--- src/rtl/chunk_stats_pkg.sv ---
// Shared widths and state encoding for chunk_stats.
// CHUNK_STATS_VAR_EN adds the variance state.
package chunk_stats_pkg;
    localparam int SUM_W   = 48;
    localparam int SQ_W    = 64;
    localparam int DIV_CYC = 64;
    localparam int DESC_W  = 32;

    typedef enum logic [2:0] {
        S_IDLE,
        S_POP,
        S_FETCH,
        S_DIV_MEAN,
`ifdef CHUNK_STATS_VAR_EN
        S_DIV_VAR,
`endif
        S_OUT
    } state_t;
endpackage

--- src/rtl/chunk_stats_div.sv ---
// chunk_div: 64/32 sequential restoring divider, one quotient bit per cycle.
// q is the final quotient in the cycle fin pulses, DIV_CYC cycles after go.
module chunk_div
    import chunk_stats_pkg::*;
(
    input  logic        Clk,
    input  logic        Rst,
    input  logic        go,
    input  logic [63:0] dvd,
    input  logic [31:0] dvs,
    output logic        busy,
    output logic        fin,
    output logic [63:0] q
);
    logic [63:0] qr;
    logic [31:0] rem, dvs_r;
    logic [6:0]  cnt;
    logic [32:0] rem_sh, rem_sub;
    logic        take;
    logic        unused_msb;

    // remainder stays below the divisor, so the shifted value fits 33 bits
    always_comb begin
        rem_sh  = {rem, qr[63]};
        take    = rem_sh >= {1'b0, dvs_r};
        rem_sub = take ? rem_sh - {1'b0, dvs_r} : rem_sh;
        q       = {qr[62:0], take};
        fin     = busy && (cnt == 7'd1);
    end
    assign unused_msb = rem_sub[32];

    always_ff @(posedge Clk or negedge Rst) begin
        if (!Rst) begin
            qr    <= '0;
            rem   <= '0;
            dvs_r <= '0;
            cnt   <= '0;
            busy  <= 1'b0;
        end else if (go) begin
            qr    <= dvd;
            rem   <= '0;
            dvs_r <= dvs;
            cnt   <= 7'(DIV_CYC);
            busy  <= 1'b1;
        end else if (busy) begin
            qr    <= q;
            rem   <= rem_sub[31:0];
            cnt   <= cnt - 7'd1;
            busy  <= (cnt != 7'd1);
        end
    end
endmodule

--- src/rtl/chunk_stats.sv ---
// chunk_stats: drains the chunk-descriptor queue, producing mean/variance per chunk.
// CHUNK_STATS_VAR_EN enables the sum-of-squares path and variance output.
module chunk_stats
    import chunk_stats_pkg::*;
#(
    parameter int DW    = 16,
    parameter int MAX_N = 65536
) (
    input  logic              Clk,
    input  logic              Rst,
    input  logic              start,
    output logic              done,
    input  logic [DESC_W-1:0] q_si,
    input  logic [DESC_W-1:0] q_ei,
    input  logic [DESC_W-1:0] q_id,
    input  logic              q_empty,
    output logic              q_pop,
    output logic [31:0]       varIndx,
    input  logic [31:0]       var_data,
    output logic              res_valid,
    input  logic              res_ready,
    output logic [DESC_W-1:0] res_id,
    output logic [31:0]       res_mean,
    output logic [31:0]       res_var
);
    localparam int CNT_W = $clog2(MAX_N + 1);

    state_t            state, nxt;
    logic              armed;
    logic [CNT_W-1:0]  n_r, cnt;
    logic [SUM_W-1:0]  sum;
    logic [DW-1:0]     sample;
    logic [31:0]       lo_c, hi_c, n_c;
    logic              div_go, div_busy, div_fin;
    logic [63:0]       div_dvd, div_q;
    logic              unused_bits;

    assign sample      = var_data[DW-1:0];
    assign q_pop       = (state == S_POP);
    assign res_valid   = (state == S_OUT);
    assign unused_bits = ^{var_data[31:DW], n_c[31:CNT_W], div_q[63:DW]};

`ifdef CHUNK_STATS_VAR_EN
    logic [SQ_W-1:0]   sumsq;
    logic [2*DW-1:0]   sq;
    logic [31:0]       var_r;
    assign sq      = sample * sample;
    assign res_var = var_r;
    assign div_go  = (state == S_DIV_MEAN || state == S_DIV_VAR) && !div_busy;
    assign div_dvd = (state == S_DIV_MEAN) ? {{(64-SUM_W){1'b0}}, sum} : sumsq;
`else
    assign res_var = '0;
    assign div_go  = (state == S_DIV_MEAN) && !div_busy;
    assign div_dvd = {{(64-SUM_W){1'b0}}, sum};
`endif

    always_comb begin
        lo_c = (q_si < q_ei) ? q_si : q_ei;
        hi_c = (q_si < q_ei) ? q_ei : q_si;
        n_c  = hi_c - lo_c;
        nxt  = state;
        case (state)
            S_IDLE:     if (armed && !q_empty) nxt = S_POP;
            S_POP:      nxt = (n_c == 32'd0) ? S_OUT : S_FETCH;
            S_FETCH:    if (cnt == n_r) nxt = S_DIV_MEAN;
`ifdef CHUNK_STATS_VAR_EN
            S_DIV_MEAN: if (div_fin) nxt = S_DIV_VAR;
            S_DIV_VAR:  if (div_fin) nxt = S_OUT;
`else
            S_DIV_MEAN: if (div_fin) nxt = S_OUT;
`endif
            S_OUT:      if (res_ready) nxt = S_IDLE;
            default:    nxt = S_IDLE;
        endcase
    end

    always_ff @(posedge Clk or negedge Rst) begin
        if (!Rst) begin
            state    <= S_IDLE;
            armed    <= 1'b0;
            done     <= 1'b0;
            n_r      <= '0;
            cnt      <= '0;
            sum      <= '0;
            varIndx  <= '0;
            res_id   <= '0;
            res_mean <= '0;
`ifdef CHUNK_STATS_VAR_EN
            sumsq    <= '0;
            var_r    <= '0;
`endif
        end else begin
            state <= nxt;
            done  <= (state == S_IDLE) && armed && q_empty;
            if ((state == S_IDLE) && armed && q_empty) armed <= 1'b0;
            else if (start)                            armed <= 1'b1;
            case (state)
                S_POP: begin
                    n_r    <= n_c[CNT_W-1:0];
                    cnt    <= '0;
                    sum    <= '0;
                    res_id <= q_id;
`ifdef CHUNK_STATS_VAR_EN
                    sumsq  <= '0;
                    if (n_c == 32'd0) var_r <= '0;
`endif
                    if (n_c != 32'd0) varIndx  <= lo_c;
                    else              res_mean <= '0;
                end
                // cnt==k-1 in the k-th FETCH cycle; data trails the request by one
                S_FETCH: begin
                    cnt <= cnt + 1'b1;
                    if (cnt + 1'b1 < n_r) varIndx <= varIndx + 32'd1;
                    if (cnt != '0) begin
                        sum   <= sum + {{(SUM_W-DW){1'b0}}, sample};
`ifdef CHUNK_STATS_VAR_EN
                        sumsq <= sumsq + {{(SQ_W-2*DW){1'b0}}, sq};
`endif
                    end
                end
                S_DIV_MEAN: if (div_fin) res_mean <= {{(32-DW){1'b0}}, div_q[DW-1:0]};
`ifdef CHUNK_STATS_VAR_EN
                S_DIV_VAR:  if (div_fin) var_r <= div_q[31:0] - res_mean * res_mean;
`endif
                default: ;
            endcase
        end
    end

    chunk_div u_div (
        .Clk  (Clk),
        .Rst  (Rst),
        .go   (div_go),
        .dvd  (div_dvd),
        .dvs  ({{(32-CNT_W){1'b0}}, n_r}),
        .busy (div_busy),
        .fin  (div_fin),
        .q    (div_q)
    );
endmodule

--- config.mk ---
export PLATFORM = asap7
export DESIGN_NAME = chunk_stats
export DESIGN_NICKNAME = d
export VERILOG_FILES = /design/src/rtl/chunk_stats_pkg.sv /design/src/rtl/chunk_stats_div.sv /design/src/rtl/chunk_stats.sv
export SDC_FILE = /design/constraint.sdc
export NUM_CORES = 1
export LEC_CHECK = 0
export BUFFER_PORTS_ARGS = -buffer_cell BUFx4_ASAP7_75t_R
export CAP_MARGIN = 10
export CORE_MARGIN = 2
export CORE_UTILIZATION = 60
export CORNER = BC
export DETAILED_ROUTE_END_ITERATION = 16
export PLACE_DENSITY = 0.91
export SLEW_MARGIN = 10
export SYNTH_ARGS = -nofsm -noshare
export SYNTH_HDL_FRONTEND = slang
export SYNTH_SLANG_ARGS = --single-unit
--- constraint.sdc ---
# times in ps, capacitances in fF
create_clock -name Clk -period 740 [get_ports Clk]
set_clock_uncertainty 15 [all_clocks]
set_input_delay 74 -clock Clk [delete_from_list [all_inputs] [get_ports Clk]]
set_output_delay 74 -clock Clk [all_outputs]
set_load 2 [all_outputs]
==> results of run 1 <==
## sequential cells by signal (all words and copies together), names as in the netlist
register,cells
cnt,17
res_id,32
n_r,17
u_div.busy,1
varIndx,32
res_mean,16
sum,48
u_div.qr,64
done,1
state,3
u_div.rem,32
armed,1
u_div.dvs_r,17
u_div.cnt,7
## worst min path at each step
| stage | slack [ps] | end | cells after the start | startpoint |
|---|---|---|---|---|
| 4_1_cts | 8 | res_mean[13] | 1 | Rst |
| 3_5_place_dp | 23 | u_div.qr[59] | 1 | u_div.qr[58] |
| 3_3_place_gp | 23 | u_div.qr[56] | 1 | u_div.qr[55] |
| 2_1_floorplan | 22 | u_div.rem[31] | 1 | u_div.rem[31] |
| 5_1_grt | 0.7 | res_mean[13] | 1 | Rst |
| 6_report | -0.9 | res_mean[13] | 1 | Rst |
## placed cells by master (no fill, tap or decap), types with 19 or more instances in the layout
cell type / netlist / final
INVx1: 335 / 334
AO21x1: 293 / 293
DFFASRHQNx1: 288 / 288
TIEHIx1: 1 / 288
BUFx4: 0 / 198
AND2x2: 159 / 159
NAND2x1: 154 / 153
AND3x1: 132 / 131
OA211x2: 98 / 98
OR3x1: 87 / 85
OA21x2: 83 / 83
XNOR2x2: 81 / 81
NOR2x1: 64 / 64
OAI21x1: 63 / 63
XOR2x2: 58 / 58
MAJx2: 52 / 52
TIELOx1: 1 / 48
OR2x2: 46 / 46
AOI21x1: 44 / 44
AND4x1: 34 / 34
OA22x2: 34 / 34
AO32x1: 28 / 28
AO22x1: 23 / 23
OR4x1: 22 / 22
AO221x1: 21 / 21
AOI221x1: 20 / 20
OAI22x1: 19 / 19
## final cells by class
type | instances | area (um^2) | share of cell area [%]
clock buffers | 25 | 5.86 | 1.64
clock inverters | 3 | 0.233 | 0.0651
inverters | 335 | 14.7 | 4.10
multi-input cells | 1710 | 186 | 51.9
flip-flops and latches | 288 | 109 | 30.5
well taps | 170 | 4.96 | 1.38
tie cells | 336 | 14.7 | 4.10
repair buffers | 219 | 22.5 | 6.28
## routing by layer
metal,vias up,global-route usage (%),routed length (um)
M3,2138,25.3,3870
M7,-,0.136,9
M6,4,0,4
M5,8,1.81,204
M4,244,3.35,1130
M2,13554,25.9,2250
M1,9090,-,-
## cell families (layout without fill, tap and decap cells)
logic type / Yosys count / count (layout) / synth area share, %
AOI/OAI and AO/OA: 771 / 771 / 27.1
xor gates and xnor gates: 140 / 140 / 6.94
adders and majority gates: 57 / 57 / 2.42
buffers and inverters: 518 / 582 / 8.77
DFF: 288 / 288 / 33.7
other: 2 / 336 / 0.0270
and+or+nand+nor: 742 / 742 / 21.0
## power groups by stage
stage	sequential (mW)	clock (mW)	combinational, mW
after floorplan	0.364	0	0.262
after global placement	0.365	0	0.321
after detailed placement	0.366	0	0.325
after CTS	0.357	0.423	0.325
after global routing	0.357	0.438	0.341
final	0.357	0.422	0.330
## worst max-delay path: cells and delay by family
kind	cells	cell delay [ps]
compound gates	7	238
simple gates	6	233
xor+xnor	2	55
buf+inv	2	54
## stage by stage
step	util, %	hold slack [ps]	total power, mW
3_3_place_gp	66.2	23.0	0.686
3_5_place_dp	66.2	23.4	0.690
5_1_grt	67.4	0.691	1.14
2_1_floorplan	-	21.6	0.626
4_1_cts	67.4	8.34	1.11
6_report	67.4	-0.927	1.11
==> metrics.md, run 1 <==
| Metric | Value |
|---|---|
| Period minus WS final | `633 ps` |
| Starting density of the core | `60.9%` |
| Post-route ant nets | `0` |
| Flop-to-flop setup slack | `between 100 and 150 ps` |
| Clock network fraction of design power | `a little under two fifths` |
| Worst path slowest cell | `AOI221x1` |
| CTS resizes | `0` |
| Post-route insts no fill | `between 3,000 and 4,000` |
| Total Wirelength | `7.46 mm` |
| Setup_tns | `0 ps` |
| Fmax | `~1.6 GHz` |
| Die area | `about 740 um^2` |
| First-pass GRT wire length | `between 10 and 15 mm` |
| Crit. Startpoint | `q_si[26]` |
| Pre-CTS setup slack | `55.1 ps` |
| Peak supply drop | `roughly 2.0 mV` |
| Core area | `around 530 um^2` |
| CTS tree | `done` |
| Synth top cells by count | `INVx1 (335), AO21x1 (293), DFFASRHQNx1 (288)` |
| Post-CTS Setup Inserts | `0` |
| Worst R2R Start | `cnt[1]` |
| Clk buf depth | `3` |
| Leak | `about 210 nW` |
| Seq/Total Area, Yosys | `33.7%` |
| CP max stage delay | `~60 ps` |
| Synth area leader | `DFFASRHQNx1` |
| Max-cap viol count | `0` |
| Post-synthesis cell area | `about 320 um^2` |
| Share of layout cells above drive strength 1 | `roughly 31%` |
| Seq cells post-synth | `288` |
| Site row count | `85` |
| IO Pins | `264` |
| Setup WS post-layout | `107 ps` |
| Most instantiated library cell after synthesis | `INVx1` |
| Pwr Density | `3100 nW/um^2` |
| Yosys cell types | `47` |
| Die height | `about 27 um` |
| Tightest Pin Transition | `around 280 ps` |
| Vias | `roughly 25,000` |
| YS warnings | `1` |
| Worst Hold Slack | `-0.927 ps` |
| Internal Pwr Total | `719 uW` |
| Min-delay worst type | `input port to asynchronous set/reset pin` |
| Vias in the first global route | `between 20,000 and 25,000` |
| Run status | `complete, but fails checks` |
| Worst-path clk slew | `14 ps` |
| GRT Residual Overflow | `0` |
| Ys flop type | `DFFASRHQNx1` |
| Ranking of synthesized cells by area | `DFFASRHQNx1 (34%), AO21x1 (7.9%), INVx1 (4.5%)` |
| CP startpoint kind | `input port` |
| Violations in the final reports | `negative hold slack` |
| GRT Total Usage | `a little under an eighth` |
| Switching Fraction | `35.2%` |
| Unrepaired setup endpoints after global routing | `no` |
| Critical path capture point | `varIndx[25]` |
| Post-synth top area share | `33.7%` |
| Total CTS buffers | `16` |
| Final setup viols | `0` |
| Drt drc | `0` |
| Switching power total | `390 uW` |
| CTS Sinks | `around 290` |
| Async S/R FF share, synth | `100%` |
| Hpwl dp | `between 5 and 6 mm` |
| ANT cells | `0` |
| Combinational share of power | `29.8%` |
| R2R Path End | `varIndx[25]` |
| CTS root buf | `BUFx8` |
| Syn_area_per_cell | `between 0.1 and 0.15 um^2` |
| Critical path arrival | `~670 ps` |
| CP Cell Sequence | `BUFx4 > XNOR2x2 > AND4x1 > AND3x1 > AOI221x1 > NAND2x2 > AO22x1 > OR4x1 > AOI221x1 > OA211x2 > OA21x2 > XOR2x2 > AND5x1 > AND3x4 > AO21x1 > BUFx3 > OA22x2` |
| Final Hold Vio Count | `1` |
| Area Growth Syn to Fin | `10.7%` |
| Seq pwr share | `32.2%` |
| Worst-skew pair later-pin latency | `approximately 67 ps` |
| Vias per Instance | `8.11` |
| Crit path top cell by count | `AOI221x1` |
| Final period util | `85.6%` |
| # nets final | `3,044` |
| Die width | `roughly 27 um` |
| Htree depth | `1` |
| Port Buffers | `between 150 and 200` |
| RePlAce Congestion | `0.661` |
| Largest net degree at the start of global routing | `between 100 and 150` |
| Placed cells | `3,058` |
| Max-slew violations | `0` |
| CP required | `about 780 ps` |
| Cell Area, Placed | `~350 um^2` |
| Drt first-iter violations | `768` |
| Slew headroom | `between 10% and 20%` |
| Final Cell Area | `roughly 360 um^2` |
| Post-Synthesis Cells | `2,518` |
| Reg2reg path depth | `17` |
| Routed length per instance | `~2.4 um` |
| Worst setup EP type | `flop` |
| Crit path max fanout | `23` |
| CTS Hold Buffers Added | `0` |
| CP Class | `input port to flop` |
| DRT Pass-1 Iters | `4` |
| Fillers | `about 2,500` |
(Power assumes the default switching activity.)
==> run 2: changes to the inputs <==
--- a/config.mk
+++ b/config.mk
@@ -11,7 +11,7 @@
 export CORE_UTILIZATION = 60
 export CORNER = BC
 export DETAILED_ROUTE_END_ITERATION = 16
-export PLACE_DENSITY = 0.91
+export PLACE_DENSITY = 0.83
 export SLEW_MARGIN = 10
 export SYNTH_ARGS = -nofsm -noshare
 export SYNTH_HDL_FRONTEND = slang
==> run 2 against run 1 <==
The flow now finishes without violations. Sequential share of layout area about the same. Clock-buffer cell count decreased by 5. Core utilization decreased by 0.069 points. Total power decreased by 0.53%. Cell area decreased by 0.10%. Flip-flop and latch count unchanged. Clock power about the same. Worst hold slack improved by 6.0 ps. First-iteration DRC count increased by 5.2%. Largest cell class unchanged. Largest power group unchanged.
==> metrics.md, run 2 (synthesis gave the netlist of run 1 again) <==
| Metric | Value |
|---|---|
| Final Total Pwr | `1.10 mW (was 1.11 mW)` |
| Starting density of the core | `60.9% (unchanged)` |
| Routed length per instance | `2.40 um (was 2.42 um)` |
| R2R Path End | `varIndx[2] (was varIndx[25])` |
| CTS Sinks | `288 (unchanged)` |
| Vias per Instance | `8.12 (was 8.11)` |
| Setup_tns | `0 ps (unchanged)` |
| CTS root buf | `BUFx8 (unchanged)` |
| CP Class | `input port to flop (unchanged)` |
| Total Wirelength | `7.39 mm (was 7.46 mm)` |
| Worst-path clk slew | `15 ps (was 14 ps)` |
| Tightest Pin Transition | `247 ps (was 277 ps)` |
| Period minus WS final | `611 ps (was 633 ps)` |
| Leak | `212 nW (was 213 nW)` |
| Pwr Density | `3090 nW/um^2 (was 3100 nW/um^2)` |
| GRT Total Usage | `11.6% (was 11.7%)` |
| CP startpoint kind | `input port (unchanged)` |
| Peak supply drop | `1.89 mV (was 2.00 mV)` |
| Commonest non-fill, non-tap cells in the layout | `INVx1 (334), AO21x1 (293), DFFASRHQNx1 (288), TIEHIx1 (288), BUFx4 (198) (unchanged)` |
| Drt first-iter violations | `808 (was 768)` |
| Pre-CTS setup slack | `91.3 ps (was 55.1 ps)` |
| Worst Hold Slack | `5.12 ps (was -0.927 ps)` |
| Fmax | `1.64 GHz (was 1.58 GHz)` |
| Area Growth Syn to Fin | `10.6% (was 10.7%)` |
| Final Hold Vio Count | `0 (was 1)` |
| CP Cell Sequence | `BUFx4 > XNOR2x2 > AND4x1 > AND3x1 > AOI221x1 > BUFx6f > AO21x1 > AO22x1 > OR4x1 > AO32x1 > AO221x1 > AO32x1 > AOI211x1 > AND5x1 > AND3x4 > AO21x1 > BUFx3 > OA22x2 (was BUFx4 > XNOR2x2 > AND4x1 > AND3x1 > AOI221x1 > NAND2x2 > AO22x1 > OR4x1 > AOI221x1 > OA211x2 > OA21x2 > XOR2x2 > AND5x1 > AND3x4 > AO21x1 > BUFx3 > OA22x2)` |
| Total CTS buffers | `16 (unchanged)` |
| Drt drc | `0 (unchanged)` |
| Post-CTS Setup Inserts | `0 (unchanged)` |
| Worst setup EP type | `flop (unchanged)` |
| Share of layout cells above drive strength 1 | `30.5% (was 30.6%)` |
| Crit path max fanout | `57 (was 23)` |
| Site row count | `85 (unchanged)` |
| Flop-to-flop setup slack | `155 ps (was 143 ps)` |
| Htree depth | `1 (unchanged)` |
| Worst-skew pair later-pin latency | `68 ps (was 67 ps)` |
| # nets final | `3,043 (was 3,044)` |
| Critical path arrival | `645 ps (was 669 ps)` |
| Min-delay worst type | `input port to asynchronous set/reset pin (unchanged)` |
| CP required | `773 ps (was 775 ps)` |
| Largest net degree at the start of global routing | `110 (was 123)` |
| Post-route ant nets | `0 (unchanged)` |
| Top Registers | `u_div.qr: 64 flops, sum: 48 flops (unchanged)` |
| Top reg by flops | `u_div.qr (unchanged)` |
| Worst R2R Start | `cnt[0] (was cnt[1])` |
| CTS tree | `done (unchanged)` |
| DRT Pass-1 Iters | `6 (was 4)` |
| CP max stage delay | `44 ps (was 61 ps)` |
| Unrepaired setup endpoints after global routing | `no (unchanged)` |
| Die height | `27.2 um (unchanged)` |
| ANT cells | `0 (unchanged)` |
| Hpwl dp | `5.59 mm (was 5.70 mm)` |
| Final period util | `82.6% (was 85.6%)` |
| Run status | `finished, final reports clean (was complete, but fails checks)` |
| GRT Residual Overflow | `0 (unchanged)` |
| Max FFs per register | `64 (unchanged)` |
| Worst path slowest cell | `OR4x1 (was AOI221x1)` |
| Reg2reg path depth | `17 (unchanged)` |
| Die width | `27.2 um (unchanged)` |
| Port Buffers | `199 (unchanged)` |
| Clk buf depth | `3 (unchanged)` |
| Max-cap viol count | `0 (unchanged)` |
| Die area | `741 um^2 (unchanged)` |
| IO Pins | `264 (unchanged)` |
| Vias in the first global route | `22,220 (was 22,712)` |
| Core area | `532 um^2 (unchanged)` |
| Slew headroom | `22.8% (was 13.5%)` |
| Vias | `25,020 (was 25,038)` |
| Commonest non-fill, non-tap cell in the layout | `INVx1 (unchanged)` |
| Post-route insts no fill | `3,083 (was 3,086)` |
| Setup WS post-layout | `129 ps (was 107 ps)` |
| Final setup viols | `0 (unchanged)` |
| Max-slew violations | `0 (unchanged)` |
| RePlAce Congestion | `0.648 (was 0.661)` |
| Fillers | `2,821 (was 2,540)` |
| Placed cells | `3,056 (was 3,058)` |
| First-pass GRT wire length | `11.5 mm (was 11.6 mm)` |
[run 2: critical path: cells and delay by family]
family                    cells  cell delay, ps
xor gates and xnor gates      1              32
buffers and inverters         3              82
and+or+nand+nor               5             189
AOI/OAI and AO/OA             9             225
[run 2: worst max path at each step]
stage             start          end  slack (ps)  cells past startpoint
4_1_cts        q_si[26]  varIndx[30]         156                     18
2_1_floorplan  q_si[19]  varIndx[17]         191                     20
3_3_place_gp   q_si[26]   varIndx[5]          91                     17
3_5_place_dp   q_ei[15]  varIndx[30]          91                     19
5_1_grt        q_ei[26]  varIndx[24]         137                     18
6_report       q_si[26]   varIndx[2]         129                     18
[run 2: stage by stage]
step,area [um^2],util (%)
3_3_place_gp,352,66.2
4_1_cts,358,67.3
5_1_grt,358,67.3
6_report,358,67.3
3_5_place_dp,352,66.2
2_1_floorplan,338,-
[run 2: layout make-up]
class                           count  area [um^2]  share of cell area, %
Inverter                          335         14.7                   4.10
Timing Repair Buffer              218         22.3                   6.23
Sequential cell                   288          109                   30.5
Tap cell                          170         4.96                   1.39
Tie cell                          336         14.7                   4.11
Clock inverter                      6        0.525                  0.147
Clock buffer                       20         5.39                   1.51
Multi-Input combinational cell   1710          186                   52.0
[run 2: power breakdown]
group | internal [mW] | total, mW | switching (mW)
Sequential | 0.349 | 0.356 | 0.00686
Combinational | 0.150 | 0.329 | 0.178
Clock | 0.209 | 0.419 | 0.210
[run 2: repair_timing]
| action | in CTS | in global routing |
|---|---|---|
| hold buffers | 0 | 1 |
| resized for setup | 0 | 0 |
| hold endpoints to repair | 0 | 4 |
| endpoints found under the setup margin | 0 | 0 |
[run 2: per-layer routing]
metal  global-route usage, %  routed length (um)  up-vias
M1                         -                   -     9087
M2                      26.6                2380    13774
M3                      24.6                3780     1917
M4                      3.10                1010      238
M5                      1.95                 217        2
M6                         0                   0        2
M7                    0.0909                   5        -
==> run 3: changes to the inputs <==
==> constraint.sdc (replaced) <==
# times in ps, capacitances in fF
create_clock -name Clk -period 640 [get_ports Clk]
set_clock_uncertainty 15 [all_clocks]
set_input_delay 64 -clock Clk [delete_from_list [all_inputs] [get_ports Clk]]
set_output_delay 64 -clock Clk [all_outputs]
set_load 2 [all_outputs]
==> run 3 against run 2 <==
Routed wire length grew 1.1%. Sequential share of layout area shrank 0.15 points. Register-to-register slack lost 100 ps. First-iteration DRC count grew 6.1%. Total power grew 17%. Combinational power grew 16%. Clock power grew 19%. Flip-flop and latch count is the same. Sequential power grew 16%. Non-clock buffer count grew 13. Critical path type is now flop to flop.
==> metrics.md, run 3 (synthesis gave the netlist of run 1 again) <==
| Metric | Value |
|---|---|
| Run status | `finished, final reports clean (unchanged)` |
| Placed cells | `3,065 (was 3,056)` |
| Largest net degree at the start of global routing | `115 (was 110)` |
| Top Registers | `u_div.qr: 64 flops, sum: 48 flops (unchanged)` |
| CTS tree | `done (unchanged)` |
| # nets final | `3,057 (was 3,043)` |
| CTS resizes | `0 (unchanged)` |
| Port Buffers | `199 (unchanged)` |
| Commonest non-fill, non-tap cell in the layout | `INVx1 (unchanged)` |
| Site row count | `85 (unchanged)` |
| Total Wirelength | `7.48 mm (was 7.39 mm)` |
| Htree depth | `1 (unchanged)` |
| Total CTS buffers | `17 (was 16)` |
| Commonest non-fill, non-tap cells in the layout | `INVx1 (334), AO21x1 (293), DFFASRHQNx1 (288), TIEHIx1 (288), BUFx4 (198) (unchanged)` |
| Tightest Pin Transition | `290 ps (was 247 ps)` |
| Leak | `214 nW (was 212 nW)` |
| Starting density of the core | `60.9% (unchanged)` |
| Die area | `741 um^2 (unchanged)` |
| Fillers | `2,732 (was 2,821)` |
| Worst-path clk slew | `16 ps (was 15 ps)` |
| Min-delay worst type | `input port to flop (was input port to asynchronous set/reset pin)` |
| CP Class | `flop to flop (was input port to flop)` |
| GRT Total Usage | `11.7% (was 11.6%)` |
| Crit path top cell by count | `OR3x1` |
| Top reg by flops | `u_div.qr (unchanged)` |
| Worst R2R Start | `cnt[0] (unchanged)` |
| Vias per Instance | `8.10 (was 8.12)` |
| Final period util | `91.5%` |
| Hpwl dp | `5.70 mm (was 5.59 mm)` |
| Unrepaired setup endpoints after global routing | `no (unchanged)` |
| Crit. Startpoint | `cnt[0] (was q_si[26])` |
| Drt first-iter violations | `857 (was 808)` |
| ANT cells | `0 (unchanged)` |
| Routed length per instance | `2.41 um (was 2.40 um)` |
| CP required | `682 ps (was 773 ps)` |
| Drt drc | `0 (unchanged)` |
| Max-cap viol count | `0 (unchanged)` |
| Worst setup EP type | `flop (unchanged)` |
| Period minus WS final | `586 ps` |
| Core area | `532 um^2 (unchanged)` |
| IO Pins | `264 (unchanged)` |
| First-pass GRT wire length | `11.6 mm (was 11.5 mm)` |
| Post-route insts no fill | `3,099 (was 3,083)` |
| CTS root buf | `BUFx8 (unchanged)` |
| CP startpoint kind | `flop (was input port)` |
| Wl on M2 | `2.43 mm (was 2.38 mm)` |
| Max-slew violations | `0 (unchanged)` |
| WL M3 | `3.77 mm (was 3.78 mm)` |
| Area Growth Syn to Fin | `11.1% (was 10.6%)` |
| Pwr Density | `3600 nW/um^2 (was 3090 nW/um^2)` |
| Setup_tns | `0 ps (unchanged)` |
| Peak supply drop | `2.49 mV (was 1.89 mV)` |
| RePlAce Congestion | `0.642 (was 0.648)` |
| M4 wire len | `1.01 mm (about the same)` |
| Final Hold Vio Count | `0 (unchanged)` |
| Fmax | `approximately 1.7 GHz` |
| Worst path slowest cell | `DFFASRHQNx1 (was OR4x1)` |
| Crit path max fanout | `27 (was 57)` |
| Share of layout cells above drive strength 1 | `30.9% (was 30.5%)` |
| Max FFs per register | `64 (unchanged)` |
| CP Cell Sequence | `OR4x1 > OR3x1 > OR3x1 > OR2x2 > OR3x1 > OR3x1 > OR2x2 > OR3x1 > OA21x2 > OA21x2 > AO21x1 > OR3x1 > AO21x1 > AND2x2 > AO21x1 > BUFx3 > OA22x2 (was BUFx4 > XNOR2x2 > AND4x1 > AND3x1 > AOI221x1 > BUFx6f > AO21x1 > AO22x1 > OR4x1 > AO32x1 > AO221x1 > AO32x1 > AOI211x1 > AND5x1 > AND3x4 > AO21x1 > BUFx3 > OA22x2)` |
| Flop-to-flop setup slack | `54 ps (was 155 ps)` |
| DRT Pass-1 Iters | `4 (was 6)` |
| Vias in the first global route | `22,325 (was 22,220)` |
| Hold_sp | `q_empty` |
| Worst-skew pair later-pin latency | `70 ps (was 68 ps)` |
| CP max stage delay | `60 ps (was 44 ps)` |
| CTS Sinks | `288 (unchanged)` |
| GRT Residual Overflow | `0 (unchanged)` |
| Die height | `27.2 um (unchanged)` |
| Final setup viols | `0 (unchanged)` |
| Slew headroom | `9.40% (was 22.8%)` |
| Critical path arrival | `628 ps (was 645 ps)` |
| Die width | `27.2 um (unchanged)` |
| Clk buf depth | `3 (unchanged)` |
| Vias | `25,099 (was 25,020)` |
| Post-route ant nets | `0 (unchanged)` |
-- run 3: cell types whose count changed in the layout (fill, tap and decap cells not counted), sizes merged --
cell  before  now
INV      341  342
BUF      238  253
-- run 3: stage by stage --
step / setup WS [ps] / total power, mW / instance area [um^2] / hold slack [ps] / utilization (%)
after floorplan: 101 / 0.724 / 338 / 21.6 / -
after global placement: 34.8 / 0.795 / 353 / 23.0 / 66.3
after detailed placement: 32.0 / 0.798 / 353 / 23.2 / 66.3
after CTS: 67.8 / 1.29 / 359 / 3.46 / 67.5
after global routing: 43.2 / 1.33 / 360 / 2.65 / 67.6
final: 54.1 / 1.29 / 360 / 4.27 / 67.6
-- run 3: worst paths after layout --
check	end	cells after the start
max	varIndx[15]	17
min	done	2
max reg2reg	varIndx[15]	17
min reg2reg	u_div.qr[61]	1
max in group asynchronous	res_id[14]	6
min in group asynchronous	sum[13]	4
-- run 3: area by class of cell --
type                    instances  area [um^2]  area share, %
clock buffers                  22         5.64           1.57
clock inverters                 7        0.642          0.178
inverters                     335         14.7           4.08
multi-input cells            1710          186           51.7
flip-flops and latches        288          109           30.4
well taps                     170         4.96           1.38
tie cells                     336         14.7           4.09
repair buffers                231         23.7           6.60
-- run 3: what timing repair did --
item / 4_1_cts / 5_1_grt
hold buffers: 2 / 2
hold endpoints to repair: 19 / 10
setup buffers: 0 / 0
-- run 3: report_power, final --
group	total (mW)	switching, mW	internal (mW)
Combinational	0.383	0.206	0.177
Sequential	0.412	0.00775	0.404
Clock	0.500	0.248	0.252
Total	1.29	0.461	0.833
-- run 3: routing by layer --
metal / GRT usage (%) / vias to the layer above / share of wire [%]
M1: - / 9116 / -
M4: 2.88 / 237 / 14
M7: 0 / - / 0
M5: 2.22 / 2 / 3.4
M6: 0 / 0 / 0.040
M3: 24.6 / 1997 / 50
M2: 27.2 / 13747 / 33
-- run 3: critical path, delay by kind of cell, from the launching register on --
kind | cells | cell delay (ps)
compound gates | 6 | 126
simple gates | 10 | 327
buf+inv | 1 | 29
flops | 1 | 60
